<file path="config.mk">
export PLATFORM = asap7
export DESIGN_NAME = alu_step_sequencer_flat
export DESIGN_NICKNAME = d
export VERILOG_FILES = /design/src/rtl/alu_step_sequencer_if.sv /design/src/rtl/alu_step_sequencer.sv /design/src/flat_wrapper.sv
export SDC_FILE = /design/constraint.sdc
export NUM_CORES = 1
export LEC_CHECK = 0
export ABC_AREA = 1
export BUFFER_PORTS_ARGS = -buffer_cell BUFx2_ASAP7_75t_R
export CELL_PAD_IN_SITES_DETAIL_PLACEMENT = 0
export CELL_PAD_IN_SITES_GLOBAL_PLACEMENT = 2
export CORE_UTILIZATION = 36
export CORNER = TC
export DETAILED_ROUTE_END_ITERATION = 7
export PLACE_DENSITY_LB_ADDON = 0.1
export SETUP_SLACK_MARGIN = 15.0
export SLEW_MARGIN = 20
export SYNTH_ARGS = -nofsm -noshare
export SYNTH_HDL_FRONTEND = slang
export SYNTH_SLANG_ARGS = --single-unit
</file>
<file path="constraint.sdc">
# times in ps, capacitances in fF
create_clock -name Clk -period 390 [get_ports Clk]
set_input_delay 39 -clock Clk [delete_from_list [all_inputs] [get_ports Clk]]
set_output_delay 39 -clock Clk [all_outputs]
set_load 0.5 [all_outputs]
</file>
<file path="src/rtl/alu_step_sequencer_if.sv">
// Signal bundle between the step sequencer, the lab-board button/switches and
// the external 4-bit adder/subtractor + comparator datapath.
interface alu_step_sequencer_if;
  logic       Btn0;
  logic [3:0] Sw;
  logic       Mode;
  logic [3:0] OpX;
  logic [3:0] OpY;
  logic       Cin;
  logic [3:0] Sum;
  logic       Cout;
  logic       Lt;
  logic       Gt;
  logic       Eq;
  logic [4:0] Result;
  logic [2:0] CompOut;
  logic       Valid;
  logic [1:0] State;

  // Sequencer side.
  modport master (
    input  Btn0, Sw, Mode, Sum, Cout, Lt, Gt, Eq,
    output OpX, OpY, Cin, Result, CompOut, Valid, State
  );

  // Board / datapath side.
  modport slave (
    output Btn0, Sw, Mode, Sum, Cout, Lt, Gt, Eq,
    input  OpX, OpY, Cin, Result, CompOut, Valid, State
  );
endinterface

</file>
<file path="src/rtl/alu_step_sequencer.sv">
// Button-stepped operand entry / capture sequencer for the 4-bit ALU lab datapath.
// Define ALU_STEP_DEBOUNCE_EN to build the DEBOUNCE_CYCLES debouncer on Btn0.
module alu_step_sequencer #(
  parameter int DEBOUNCE_CYCLES = 250000
) (
  input logic                  Clk,
  input logic                  Rst,
  alu_step_sequencer_if.master bus
);

  typedef enum logic [1:0] {
    ENTER_X = 2'd0,
    ENTER_Y = 2'd1,
    EXEC    = 2'd2,
    SHOW    = 2'd3
  } state_t;

  if (DEBOUNCE_CYCLES < 2) begin : g_param_check
    $error("alu_step_sequencer: DEBOUNCE_CYCLES must be 2 or more");
  end

  logic [1:0] sync_reg;
  logic       lvl;
  logic       lvl_d_reg;
  logic       arm_reg;
  logic [1:0] warm_reg;
  logic       press;

  // Arming waits until the synchronizer has refilled with post-reset samples,
  // so a button held through reset is seen as held rather than as a new press.
  always_ff @(posedge Clk) begin
    if (Rst) begin
      sync_reg  <= 2'b00;
      lvl_d_reg <= 1'b0;
      arm_reg   <= 1'b0;
      warm_reg  <= 2'd0;
    end else begin
      sync_reg  <= {sync_reg[0], bus.Btn0};
      lvl_d_reg <= lvl;
      if (warm_reg != 2'd2) begin
        warm_reg <= warm_reg + 2'd1;
      end
      if ((warm_reg == 2'd2) && !sync_reg[1] && !lvl) begin
        arm_reg <= 1'b1;
      end
    end
  end

`ifdef ALU_STEP_DEBOUNCE_EN
  localparam int CW = $clog2(DEBOUNCE_CYCLES);
  localparam logic [CW-1:0] CNT_LAST = CW'(DEBOUNCE_CYCLES - 1);

  logic [CW-1:0] cnt_reg;
  logic          lvl_reg;

  always_ff @(posedge Clk) begin
    if (Rst) begin
      cnt_reg <= '0;
      lvl_reg <= 1'b0;
    end else if (sync_reg[1] == lvl_reg) begin
      cnt_reg <= '0;
    end else if (cnt_reg == CNT_LAST) begin
      cnt_reg <= '0;
      lvl_reg <= ~lvl_reg;
    end else begin
      cnt_reg <= cnt_reg + CW'(1);
    end
  end

  assign lvl = lvl_reg;
`else
  assign lvl = sync_reg[1];
`endif

  assign press = lvl & ~lvl_d_reg & arm_reg;

  state_t     state_reg;
  logic [3:0] opx_reg;
  logic [3:0] opy_reg;
  logic       cin_reg;
  logic [4:0] result_reg;
  logic [2:0] comp_reg;
  logic       valid_reg;

  // EXEC is unconditional, so a press landing there is simply dropped.
  always_ff @(posedge Clk) begin
    if (Rst) begin
      state_reg  <= ENTER_X;
      opx_reg    <= 4'd0;
      opy_reg    <= 4'd0;
      cin_reg    <= 1'b0;
      result_reg <= 5'd0;
      comp_reg   <= 3'd0;
      valid_reg  <= 1'b0;
    end else begin
      unique case (state_reg)
        ENTER_X: begin
          if (press) begin
            opx_reg   <= bus.Sw;
            state_reg <= ENTER_Y;
          end
        end
        ENTER_Y: begin
          if (press) begin
            opy_reg   <= bus.Sw;
            cin_reg   <= bus.Mode;
            state_reg <= EXEC;
          end
        end
        EXEC: begin
          result_reg <= {bus.Cout, bus.Sum};
          comp_reg   <= {bus.Lt, bus.Gt, bus.Eq};
          valid_reg  <= 1'b1;
          state_reg  <= SHOW;
        end
        SHOW: begin
          if (press) begin
            valid_reg <= 1'b0;
            state_reg <= ENTER_X;
          end
        end
        default: state_reg <= ENTER_X;
      endcase
    end
  end

  assign bus.OpX     = opx_reg;
  assign bus.OpY     = opy_reg;
  assign bus.Cin     = cin_reg;
  assign bus.Result  = result_reg;
  assign bus.CompOut = comp_reg;
  assign bus.Valid   = valid_reg;
  assign bus.State   = state_reg;

endmodule
</file>
<file path="src/flat_wrapper.sv">
// flat-port wrapper written by rule: the top's interface ports become plain ports
module alu_step_sequencer_flat 
#(
  parameter int DEBOUNCE_CYCLES = 250000
)
  (Clk, Rst, bus_Btn0, bus_Sw, bus_Mode, bus_Sum, bus_Cout, bus_Lt, bus_Gt, bus_Eq, bus_OpX, bus_OpY, bus_Cin, bus_Result, bus_CompOut, bus_Valid, bus_State);
  alu_step_sequencer_if bus_i ();
  input logic Clk;
  input logic Rst;
  input wire logic [$bits(bus_i.Btn0)-1:0] bus_Btn0;
  input wire logic [$bits(bus_i.Sw)-1:0] bus_Sw;
  input wire logic [$bits(bus_i.Mode)-1:0] bus_Mode;
  input wire logic [$bits(bus_i.Sum)-1:0] bus_Sum;
  input wire logic [$bits(bus_i.Cout)-1:0] bus_Cout;
  input wire logic [$bits(bus_i.Lt)-1:0] bus_Lt;
  input wire logic [$bits(bus_i.Gt)-1:0] bus_Gt;
  input wire logic [$bits(bus_i.Eq)-1:0] bus_Eq;
  output wire logic [$bits(bus_i.OpX)-1:0] bus_OpX;
  output wire logic [$bits(bus_i.OpY)-1:0] bus_OpY;
  output wire logic [$bits(bus_i.Cin)-1:0] bus_Cin;
  output wire logic [$bits(bus_i.Result)-1:0] bus_Result;
  output wire logic [$bits(bus_i.CompOut)-1:0] bus_CompOut;
  output wire logic [$bits(bus_i.Valid)-1:0] bus_Valid;
  output wire logic [$bits(bus_i.State)-1:0] bus_State;
  assign bus_i.Btn0 = bus_Btn0;
  assign bus_i.Sw = bus_Sw;
  assign bus_i.Mode = bus_Mode;
  assign bus_i.Sum = bus_Sum;
  assign bus_i.Cout = bus_Cout;
  assign bus_i.Lt = bus_Lt;
  assign bus_i.Gt = bus_Gt;
  assign bus_i.Eq = bus_Eq;
  assign bus_OpX = bus_i.OpX;
  assign bus_OpY = bus_i.OpY;
  assign bus_Cin = bus_i.Cin;
  assign bus_Result = bus_i.Result;
  assign bus_CompOut = bus_i.CompOut;
  assign bus_Valid = bus_i.Valid;
  assign bus_State = bus_i.State;
  alu_step_sequencer #(.DEBOUNCE_CYCLES(DEBOUNCE_CYCLES)) u_core (.Clk(Clk), .Rst(Rst), .bus(bus_i));
endmodule
</file>
== After elaboration in Yosys (flattened, before gate mapping) ==
Cells that the tools add are included.
Storage, ports and cells
  register bits: 26
  bits of input ports: 16
  logic and storage cells: 38
Operators by class
  $add $sub $neg: 1
  equality and inequality tests: 8
  muxes and demuxes: 6
  bitwise gates (word level): 3
  reductions and logical operators: 9
Operators by type and width (count)
  $pmux 2 s4: 1
  $eq 2x2->1 const B: 3
  $mux 2: 3
  $ne 2x1->1 const B: 3
  $reduce_and 2->1: 3
  $reduce_and 3->1: 1
  $add 2x1->2 const B: 1
  $and 1x1->1: 2
  $eq 2x1->1 const B: 1
  $logic_and 1x1->1: 2
  $logic_not 2->1: 1
  $ne 2x2->1 const B: 1
  $pmux 1 s2: 1
  $reduce_bool 2->1: 1
  $logic_not 1->1: 1
  $mux 1: 1
  $not 1->1: 1

== Longest topological paths before layout ==
Gate-level depths: netlist (run 1).
  depth after elaboration: 5
  depth in mapped cells: 5
  gate-level depth less buffers: 5

== Worst setup path before layout (run 1) ==
No wires, ideal clock.
  kind: register to register
  from: register u_core.state_reg[0], in the netlist u_core.bus.State[0]
  to: register u_core.comp_reg[1], in the netlist u_core.bus.CompOut[1]
  library setup time: 20.7 ps
  arrival time: 170.0 ps
  required time: 369.3 ps
  path slack: 199.3 ps
  cell stages (with the launch flop): 5
  buffers on the path: 1
  period minus slack after synthesis: 190.7 ps
  cell sequence: DFFHQNx1 NAND2x2 BUFx12f OAI21x1 AOI21x1
Between the ends
  longest elaborated chain between the ends: 1
RTL lines
  start, declared: line alu_step_sequencer.sv:77  | state_t state_reg;
  start signal, assigned: line alu_step_sequencer.sv:88  | state_reg <= ENTER_X;
  start signal, assigned: line alu_step_sequencer.sv:100  | state_reg <= ENTER_Y;
  start signal, assigned: line alu_step_sequencer.sv:107  | state_reg <= EXEC;
  $eq 2x2->1: line alu_step_sequencer.sv:96  | unique case (state_reg)
  end signal, assigned: line alu_step_sequencer.sv:112  | comp_reg <= {bus.Lt, bus.Gt, bus.Eq};
  end, declared: line alu_step_sequencer.sv:82  | logic [2:0] comp_reg;
No other way between the ends.
A chain may end at the register's enable or synchronous reset.

== Final worst setup path (run 1) ==
  from: register u_core.sync_reg[1]
  to: register u_core.valid_reg, in the netlist u_core.bus.Valid
Between the ends
  longest elaborated chain between the ends: 4
RTL lines
  start, declared: line alu_step_sequencer.sv:22  | logic [1:0] sync_reg;
  start signal, assigned: line alu_step_sequencer.sv:38  | sync_reg <= {sync_reg[0], bus.Btn0};
  $and 1x1->1 (2 in a row): line alu_step_sequencer.sv:75  | assign press = lvl & ~lvl_d_reg & arm_reg;
  $ne 2x1->1 (no source line)
  $reduce_and 2->1 (no source line)
  end signal, assigned: line alu_step_sequencer.sv:94  | valid_reg <= 1'b0;
  end signal, assigned: line alu_step_sequencer.sv:113  | valid_reg <= 1'b1;
  end signal, assigned: line alu_step_sequencer.sv:118  | valid_reg <= 1'b0;
  end, declared: line alu_step_sequencer.sv:83  | logic valid_reg;
No other way between the ends.

==> results of run 1 <==
critical path: cells and delay by family (launching register included):
family                 cells  cell delay, ps
and+or+nand+nor            2             102
buffers and inverters      1              20
DFF                        1              80
AOI/OAI and AO/OA          1              18
cells by family (layout without fill, tap and decap cells):
logic type	after synthesis	in the layout	share of synthesized area
compound gates	42	42	0.2757
buf+inv	33	67	0.1161
flops	26	26	0.4344
simple gates	22	22	0.1738
per-layer routing:
metal | routed length, um | part of all wire
M5 | 14 | 0.051
M4 | 26 | 0.095
M7 | 0 | 0
M3 | 127 | 0.47
M2 | 104 | 0.38
M6 | 0 | 0
synth_stat cells (all sizes together):
master / number
OA21: 2
NAND2: 2
AO21: 2
INV: 28
AOI21: 21
AND2: 2
DFFHQN: 26
NOR3: 1
OAI21: 17
BUF: 5
AND3: 2
NAND3: 10
NOR2: 5
stage by stage:
stage	utilization	power [uW]	setup WS (ps)	area, um^2	instances
2_1_floorplan	-	115.5	199.3	17.45	123
3_3_place_gp	0.4447	122.2	155.4	20.75	203
3_5_place_dp	0.4447	122.4	150.9	20.75	203
4_1_cts	0.4494	150.0	156.2	20.97	206
5_1_grt	0.4509	154.0	144.5	21.04	207
6_report	0.4509	149.0	158.0	21.04	207
final timing paths:
check                                              to  cells past startpoint
worst max register to register       u_core.bus.Valid                      4
worst max-delay path                 u_core.bus.Valid                      4
worst min register to register     u_core.sync_reg[1]                      1
worst min-delay path            u_core.bus.CompOut[1]                      3
report_power, final:
part	total (uW)	internal [uW]	switching [uW]
logic	27.8	11.3	16.6
registers	90.5	85.7	4.77
clock network	30.7	8.10	22.6
total	149	105	44.0
layout make-up:
type                            count  area, um^2  share of cell area
Multi-Input combinational cell     64       7.844              0.3728
Sequential cell                    26       7.582              0.3604
Timing Repair Buffer               36       2.624              0.1247
Tap cell                           50       1.458             0.06930
Inverter                           28       1.312             0.06237
Clock buffer                        3      0.2187             0.01040
==> run_results.csv, run 1 <==
group,metric,value,unit
run_status,outcome,"finished, final reports clean",
timing,hold_viol_final,0,
timing,min_period,232.0,ps
grt,grtUsagem2,0.09636,
grt,grt_start_max_net_pins,19,
timing,whs,3.383,ps
grt,grt_util_m4,0.02571,
floorplanning,die_width,8.962,um
placed_design,routabilityCongestion,0.4997,
worst_setup_path,cp_slowest_stage_delay,80,ps
timing,tns,0,ps
grt,top_usage_layer,"M2",
floorplanning,coreArea,46.66,um^2
worst_setup_path,path_max_fanout,12,
cts,htreeDepth,1,
routing,wl_per_cell,1.319,um
routing,drcViolationCount,0,
timing,timing.slew.headroom,0.5874,
hold_path,hold_path_class,"primary input to register",
worst_setup_path,endpoint_kind,"register",
power_and_ir_drop,powerDensity,7083,nW/um^2
synthesis,yosys.area.top_type,"DFFHQNx1",
grt,use_m3,0.08918,
timing,rsz0062_at_grt,"false",
power_and_ir_drop,ir_worst_vdd,1.575,mV
hold_path,hold_path.startpoint,"bus_Gt",
finish,fill_cells,274,
worst_setup_path,crit_start,"u_core.sync_reg[1]",
floorplanning,fp.dieH,8.962,um
cts,cts_tree,"built",
synthesis,syn-instance-count,123,
power_and_ir_drop,p_leak,0.01756,uW
timing,setup_viol,0,
floorplanning,die_area,80.32,um^2
cts,post_cts_resized,0,
synthesis,synth_nets,139,
finish,layout_common_cells,"BUFx2 (39), INVx1 (26), DFFHQNx1 (26)",
cts,cts.sinks,26,
finish,area_delta_synth_final,20.55,%
routing,firstDrtPassIters,2,
worst_setup_path,cp.arrival,271,ps
worst_setup_path,path_class,"register to register",
grt,grt_usage,0.04743,
placed_design,numPortBuffers,35,
synthesis,avgSynthCellArea,0.1419,um^2
grt,overflow,0,
synthesis,synth_top_area_share,0.4344,
worst_setup_path,r2r_slack,158,ps
worst_setup_path,start_kind,"register",
routing,vias_per_cell,5.130,
timing,timing.final.crit_share,0.5949,
finish,fin_nets,175,
finish,drive_above_1_share,0.3057,
routing,drtAntennaViolNets,0,
cts,root_buffer,"BUFx2",
worst_setup_path,critical_path_required,429,ps
routing,initialDrtViolationCount,18,
floorplanning,num_io_pins,36,
floorplanning,rows,25,
synthesis,ys_types,21,
finish,final_common_cell,"BUFx2",
synthesis,synth_seq_cells,26,
grt,first_global_vias,1113,
timing,fmax,4.310,GHz
cts,clk_path_buf_depth,2,
cts,cts_buffers,3,
worst_setup_path,crit_chain,"INVx1 -> NAND3x1 -> NOR2x1 -> AOI21x1",
synthesis,seq_area_frac_synth,0.4344,
synthesis,ys.warnings.count,1,
routing,dr_total_vias,1062,
worst_setup_path,reg2reg_from,"u_core.sync_reg[1]",
routing,drt_wl_total,273,um
grt,grt_pass1_wl,472,um
timing,slew_violations,0,
finish,largest_reg_flops,5,
worst_setup_path,crit_slowest_cell,"DFFHQNx1",
synthesis,synth.area.top_cells,"DFFHQNx1 (43%), AOI21x1 (14%), OAI21x1 (11%), NAND3x1 (9.2%), INVx1 (6.5%)",
cts,clk_latency,49,ps
cts,cts_hold_buf,0,
timing,finClkSkew,3.620,ps
placed_design,dp_hpwl,221,um
timing,worst_slew_pin_slew,132.0,ps
run,drv_cap,0,
floorplanning,initial_utilization,0.3741,
cts,cts_setup_buffers,0,
synthesis,syn_area,17.45,um^2
finish,n_antenna_cell,0,
cts,clk_pin_slew_worst_paths,42,ps
Note: power is estimated with default switching activity, not from simulation.
==> run 2, diff against run 1 <==
Settings changed: CORE_UTILIZATION 36 to 34.
Clock period 390 ps to 224 ps, I/O delays scaled along.
==> run 2 against run 1 <==
Net effect:
- combinational power grew 110%
- largest power group unchanged
- total power rose by 88%
- setup slack got worse by 130 ps
==> run_results.csv, run 2 (synthesized netlist as in run 1, its figures left out) <==
group,metric,value,unit
run_status,outcome,"finished, final reports clean",
grt,overflow,0,
placed_design,routabilityCongestion,0.5005,
worst_setup_path,path_max_fanout,18,
finish,fin_cells,235,
grt,top_usage_layer,"M2",
timing,min_period,195.9,ps
floorplanning,die_width,9.164,um
timing,slew_violations,0,
finish,fin_nets,200,
timing,fmax,5.104,GHz
placed_design,placed_cells,208,
routing,vias_per_cell,4.979,
finish,largest_reg_flops,5,
cts,clk_path_buf_depth,2,
cts,htreeDepth,1,
worst_setup_path,endpoint_kind,"register",
hold_path,hold_path_class,"primary input to register",
routing,firstDrtPassIters,3,
routing,drcViolationCount,0,
timing,worst_slew_pin_slew,127.3,ps
routing,wl_per_cell,1.255,um
routing,drtAntennaViolNets,0,
finish,fill_cells,270,
worst_setup_path,crit_slowest_cell,"DFFHQNx2",
power_and_ir_drop,switching_share,0.2880,
power_and_ir_drop,ir_worst_vdd,2.671,mV
timing,finClkSkew,5.214,ps
routing,initialDrtViolationCount,26,
timing,setup_viol,0,
floorplanning,num_io_pins,36,
grt,first_global_vias,1191,
cts,root_buffer,"BUFx2",
timing,hold_viol_final,0,
timing,tns,0,ps
floorplanning,initial_utilization,0.3488,
power_and_ir_drop,total_power,279.6,uW
finish,final_common_cell,"BUFx2",
finish,area_delta_synth_final,32.92,%
placed_design,place_ws,22.86,ps
power_and_ir_drop,powerDensity,12050,nW/um^2
power_and_ir_drop,cell_internal_pwr,199.1,uW
floorplanning,die_area,83.98,um^2
worst_setup_path,critPathTopFamily,"flip-flops",
grt,grt_start_max_net_pins,19,
floorplanning,coreArea,50.04,um^2
worst_setup_path,cp_slowest_stage_delay,87,ps
power_and_ir_drop,p_leak,0.02053,uW
grt,use_m3,0.08572,
grt,grt_usage,0.04645,
finish,post-route-util,0.4636,
grt,grt_util_m4,0.02203,
finish,n_antenna_cell,0,
grt,grtUsagem2,0.09775,
run,drv_cap,0,
cts,clk_pin_slew_worst_paths,45,ps
power_and_ir_drop,p_switching,80.53,uW
timing,fin_ws,28.07,ps
floorplanning,rows,26,
floorplanning,fp.dieH,9.164,um
power_and_ir_drop,combPwrFrac,0.213,
worst_setup_path,start_kind,"register",
cts,clk_latency,51,ps
timing,timing.final.crit_share,0.8747,
placed_design,numPortBuffers,35,
timing,timing.slew.headroom,0.6021,
timing,rsz0062_at_grt,"false",
grt,grt_pass1_wl,502,um
worst_setup_path,path_class,"register to register",
routing,drt_wl_total,295,um
cts,cts_buffers,3,
worst_setup_path,cp.arrival,231,ps
worst_setup_path,critPathBufInv,0,
worst_setup_path,critical_path_required,260,ps
cts,cts.sinks,26,
worst_setup_path,crit_chain,"NAND2x2 -> OAI21x1 -> AOI21x1",
finish,drive_above_1_share,0.4098,
cts,cts_tree,"built",
power_and_ir_drop,seqPwrFrac,0.561,
finish,layout_common_cells,"BUFx2 (54), INVx1 (26), DFFHQNx1 (25)",
power_and_ir_drop,power_frac_clock,0.226,
placed_design,dp_hpwl,228.6,um
routing,dr_total_vias,1170,
[run 2: changes by cell type in the layout (fill, tap and decap cells not counted)]
cell / change
DFFHQNx1: -1
BUFx4f: +1
BUFx2: +15
DFFHQNx2: +1
BUFx3: +10
[run 2: cell type report]
cell class	count	area [um^2]	share of cell area
Inverter	28	1.312	0.05657
Clock buffer	4	0.3353	0.01446
Sequential cell	26	7.596	0.3275
Timing Repair Buffer	61	4.593	0.1980
Tap cell	52	1.516	0.06537
Multi-Input combinational cell	64	7.844	0.3382
[run 2: metrics by stage]
step / hold slack, ps / cell area, um^2
2_1_floorplan: 28.53 / 17.45
3_3_place_gp: 46.43 / 21.07
3_5_place_dp: 46.52 / 21.07
4_1_cts: 0.9759 / 22.50
5_1_grt: 0.2850 / 23.20
6_report: 2.515 / 23.20
[run 2: repair_timing]
action                     4_1_cts  5_1_grt
hold buffers                    15        1
pin swaps                        0        1
setup endpoints to repair        1       14
setup buffers                    0        7
gates cloned                     0        0
resized for setup                0        1
hold endpoints to repair        18        1
[run 2: per-layer routing]
metal	share of wire	up-vias	wire length [um]
M5	0.054	0	16
M7	0	-	0
M2	0.41	594	120
M1	-	509	-
M3	0.45	49	132
M6	0	0	0
M4	0.088	18	26
[run 2: path summary, 6_finish.rpt]
| check | startpoint | end | slack (ps) | depth (start not counted) |
|---|---|---|---|---|
| min reg2reg | u_core.sync_reg[0] | u_core.sync_reg[1] | 49 | 1 |
| max reg2reg | u_core.bus.State[0] | u_core.bus.Result[4] | 28 | 3 |
| min | bus_Lt | u_core.bus.CompOut[2] | 3 | 4 |
| max | u_core.bus.State[0] | u_core.bus.Result[4] | 28 | 3 |
[run 2: power by group through the flow]
stage	sequential [uW]	combinational, uW	clock, uW
floorplan	163	37.8	0
global route	157	63.1	68.9
finish	157	59.6	63.1
detailed placement	164	50.4	0
CTS	157	54.8	65.5
global placement	163	49.9	0
[run 2: worst min-delay path, cell delays in order]
cell,delay (ps)
BUFx2,15
BUFx2,18
OAI21x1,11
AOI21x1,9
==> run 3, diff against run 2 <==
Settings changed: ABC_AREA 1 to default, CORE_MARGIN from default to 0.5, CORE_UTILIZATION 34 to 33.
==> run 3 against run 2 <==
Net effect:
- synthesized area decreased by 7.7%
- synthesized cell count shrank 4.9%
- largest cell class is now flip-flops and latches
- die area decreased by 24%
- cell count is 10% lower
- critical path type unchanged
- sequential power is 6% lower
- clock skew is 0.42 ps lower
==> run_results.csv, run 3 <==
group,metric,value,unit
run_status,outcome,"finished, final reports clean",
power_and_ir_drop,power_frac_clock,0.271,
floorplanning,initial_utilization,0.3453,
worst_setup_path,start_kind,"register",
routing,initialDrtViolationCount,16,
synthesis,syn-instance-count,117,
finish,drive_above_1_share,0.4534,
grt,grt_usage,0.06088,
grt,overflow,0,
cts,cts.sinks,26,
synthesis,synth_seq_cells,26,
worst_setup_path,crit_start,"u_core.bus.State[0]",
timing,fmax,4.927,GHz
worst_setup_path,cp.depth,3,
worst_setup_path,path_max_fanout,6,
synthesis,synth_top_area_share,0.4706,
worst_setup_path,path_class,"register to register",
finish,n_antenna_cell,0,
synthesis,synth_common_cells,"INVx1 (28), DFFHQNx1 (26), OA211x2 (10)",
worst_setup_path,critPathBufInv,1,
floorplanning,die_width,7.987,um
synthesis,syn_area,16.11,um^2
finish,fill_cells,269,
cts,root_buffer,"BUFx2",
hold_path,hold_end,"u_core.bus.OpX[1]",
worst_setup_path,reg2reg_to,"u_core.bus.OpY[0]",
synthesis,yosysMostFrequentCell,"INVx1",
floorplanning,die_area,63.79,um^2
synthesis,yosys.area.top_type,"DFFHQNx1",
grt,first_global_vias,1171,
power_and_ir_drop,seqPwrFrac,0.626,
routing,drt_wl_total,293,um
cts,clk_path_buf_depth,2,
synthesis,ys.flop_type,"DFFHQNx1",
finish,final_common_cell,"BUFx2",
power_and_ir_drop,switching_share,0.2389,
timing,hold_viol_final,0,
routing,m2_length,129,um
floorplanning,coreArea,46.66,um^2
timing,min_period,203.0,ps
worst_setup_path,r2r_slack,21,ps
timing,timing.slew.headroom,0.7390,
timing,tns,0,ps
routing,dr_total_vias,1149,
routing,m3_length,127,um
routing,vias_per_cell,5.445,
power_and_ir_drop,combPwrFrac,0.103,
timing,finClkSkew,4.792,ps
run,drv_cap,0,
floorplanning,num_io_pins,36,
finish,multi_input_area,6.459,um^2
routing,drtAntennaViolNets,0,
timing,timing.final.crit_share,0.9061,
hold_path,holdPathStages,4,
finish,layout_common_cells,"BUFx2 (46), INVx1 (28), DFFHQNx1 (24)",
hold_path,hold_path_class,"primary input to register",
power_and_ir_drop,p_leak,0.01872,uW
cts,htreeDepth,1,
floorplanning,fp.dieH,7.987,um
worst_setup_path,cp_slowest_stage_delay,73,ps
hold_path,hold_path.startpoint,"bus_Sw[1]",
floorplanning,rows,25,
routing,route.m4.wl,20,um
finish,largest_reg_flops,5,
placed_design,numPortBuffers,35,
worst_setup_path,endpoint_kind,"register",
synthesis,seq_area_frac_synth,0.4706,
cts,cts_tree,"built",
synthesis,avgSynthCellArea,0.1377,um^2
worst_setup_path,cp.arrival,239,ps
synthesis,synth.area.top_cells,"DFFHQNx1 (47%), AOI221x1 (11%), INVx1 (7.6%), OA211x2 (7.2%), AND3x1 (4.3%)",
timing,worst_slew_pin_slew,83.51,ps
power_and_ir_drop,total_power,234.3,uW
timing,setup_viol,0,
routing,drcViolationCount,0,
grt,grt_start_max_net_pins,15,
finish,regArea,7.611,um^2
timing,rsz0062_at_grt,"true",
finish,area_delta_synth_final,28.78,%
worst_setup_path,critical_path_required,260,ps
worst_setup_path,crit_chain,"BUFx3 -> OR5x2 -> AOI221x1",
routing,highest_layer,"M5",
cts,clk_pin_slew_worst_paths,44,ps
power_and_ir_drop,ir_worst_vdd,2.478,mV
cts,cts_buffers,3,
synthesis,ys_types,21,
power_and_ir_drop,p_switching,55.98,uW
synthesis,async_reset_ff_frac,0,
power_and_ir_drop,cell_internal_pwr,178.3,uW
timing,slew_violations,0,
worst_setup_path,r2r_cells,3,
synthesis,ys.warnings.count,1,
worst_setup_path,crit_slowest_cell,"DFFHQNx2",
synthesis,synth_nets,133,
routing,wl_per_cell,1.389,um
power_and_ir_drop,powerDensity,11290,nW/um^2
worst_setup_path,critPathTopFamily,"flip-flops",
cts,clk_latency,51,ps
routing,firstDrtPassIters,2,
placed_design,routabilityCongestion,0.4870,
finish,fin_nets,178,
placed_design,dp_hpwl,212.6,um
grt,grt_pass1_wl,500,um
worst_setup_path,reg2reg_from,"u_core.bus.State[0]",
run 3: stage by stage:
stage	worst slack (ps)	instances	hold slack [ps]	utilization	area, um^2
after floorplan	27.03	117	20.51	-	16.11
after global placement	28.10	198	45.30	0.4219	19.68
final	21.04	211	11.39	0.4447	20.75
after CTS	11.08	211	10.46	0.4438	20.70
after detailed placement	24.31	198	45.18	0.4219	19.68
after global routing	14.44	211	10.67	0.4447	20.75
run 3: power groups by stage:
| stage | registers [uW] | logic, uW | clock network, uW |
|---|---|---|---|
| 3_5_place_dp | 153 | 21.3 | 0 |
| 4_1_cts | 147 | 24.4 | 65.5 |
| 2_1_floorplan | 153 | 14.6 | 0 |
| 5_1_grt | 147 | 25.5 | 69.3 |
| 6_report | 147 | 24.2 | 63.4 |
| 3_3_place_gp | 153 | 21.4 | 0 |
run 3: worst max-delay path by stage:
stage / end / slack, ps
final: u_core.bus.OpY[0] / 21
after global routing: u_core.bus.OpY[2] / 14
after CTS: u_core.bus.Cin / 11
after detailed placement: u_core.bus.Cin / 24
after global placement: u_core.bus.OpY[1] / 28
after floorplan: u_core.bus.State[0] / 27
run 3: final cells by class:
type / instances / share of cell area
clock buffer: 4 / 0.01616
tap: 50 / 0.07027
multi-input combinational: 54 / 0.3113
inverter: 30 / 0.06746
sequential: 26 / 0.3668
timing repair buffer: 47 / 0.1680
run 3: metal layers:
| metal | global-route usage | vias to the layer above |
|---|---|---|
| M2 | 0.1350 | 592 |
| M3 | 0.1120 | 55 |
| M5 | 0.02937 | 0 |
| M7 | 0 | - |
| M6 | 0 | 0 |
| M4 | 0.02163 | 26 |
| M1 | - | 476 |
run 3: logic make-up after synthesis:
group | share of synthesized area
AND/OR/NAND/NOR | 0.1701
XOR/XNOR | 0.009955
flip-flops | 0.4706
buffers and inverters | 0.1294
AO/OA/AOI/OAI | 0.2199
run 3: timing repair:
action	CTS	global route
resized for setup	1	3
endpoints found under the setup margin	1	7
setup buffers	1	0
hold buffers	8	0
pin swaps	0	1
endpoints found under the hold margin	8	0
run 3: worst min-delay path: cells and delay by family:
family | cells | cell delay, ps
buffers and inverters | 2 | 34
AOI/OAI and AO/OA | 1 | 14
and+or+nand+nor | 1 | 11
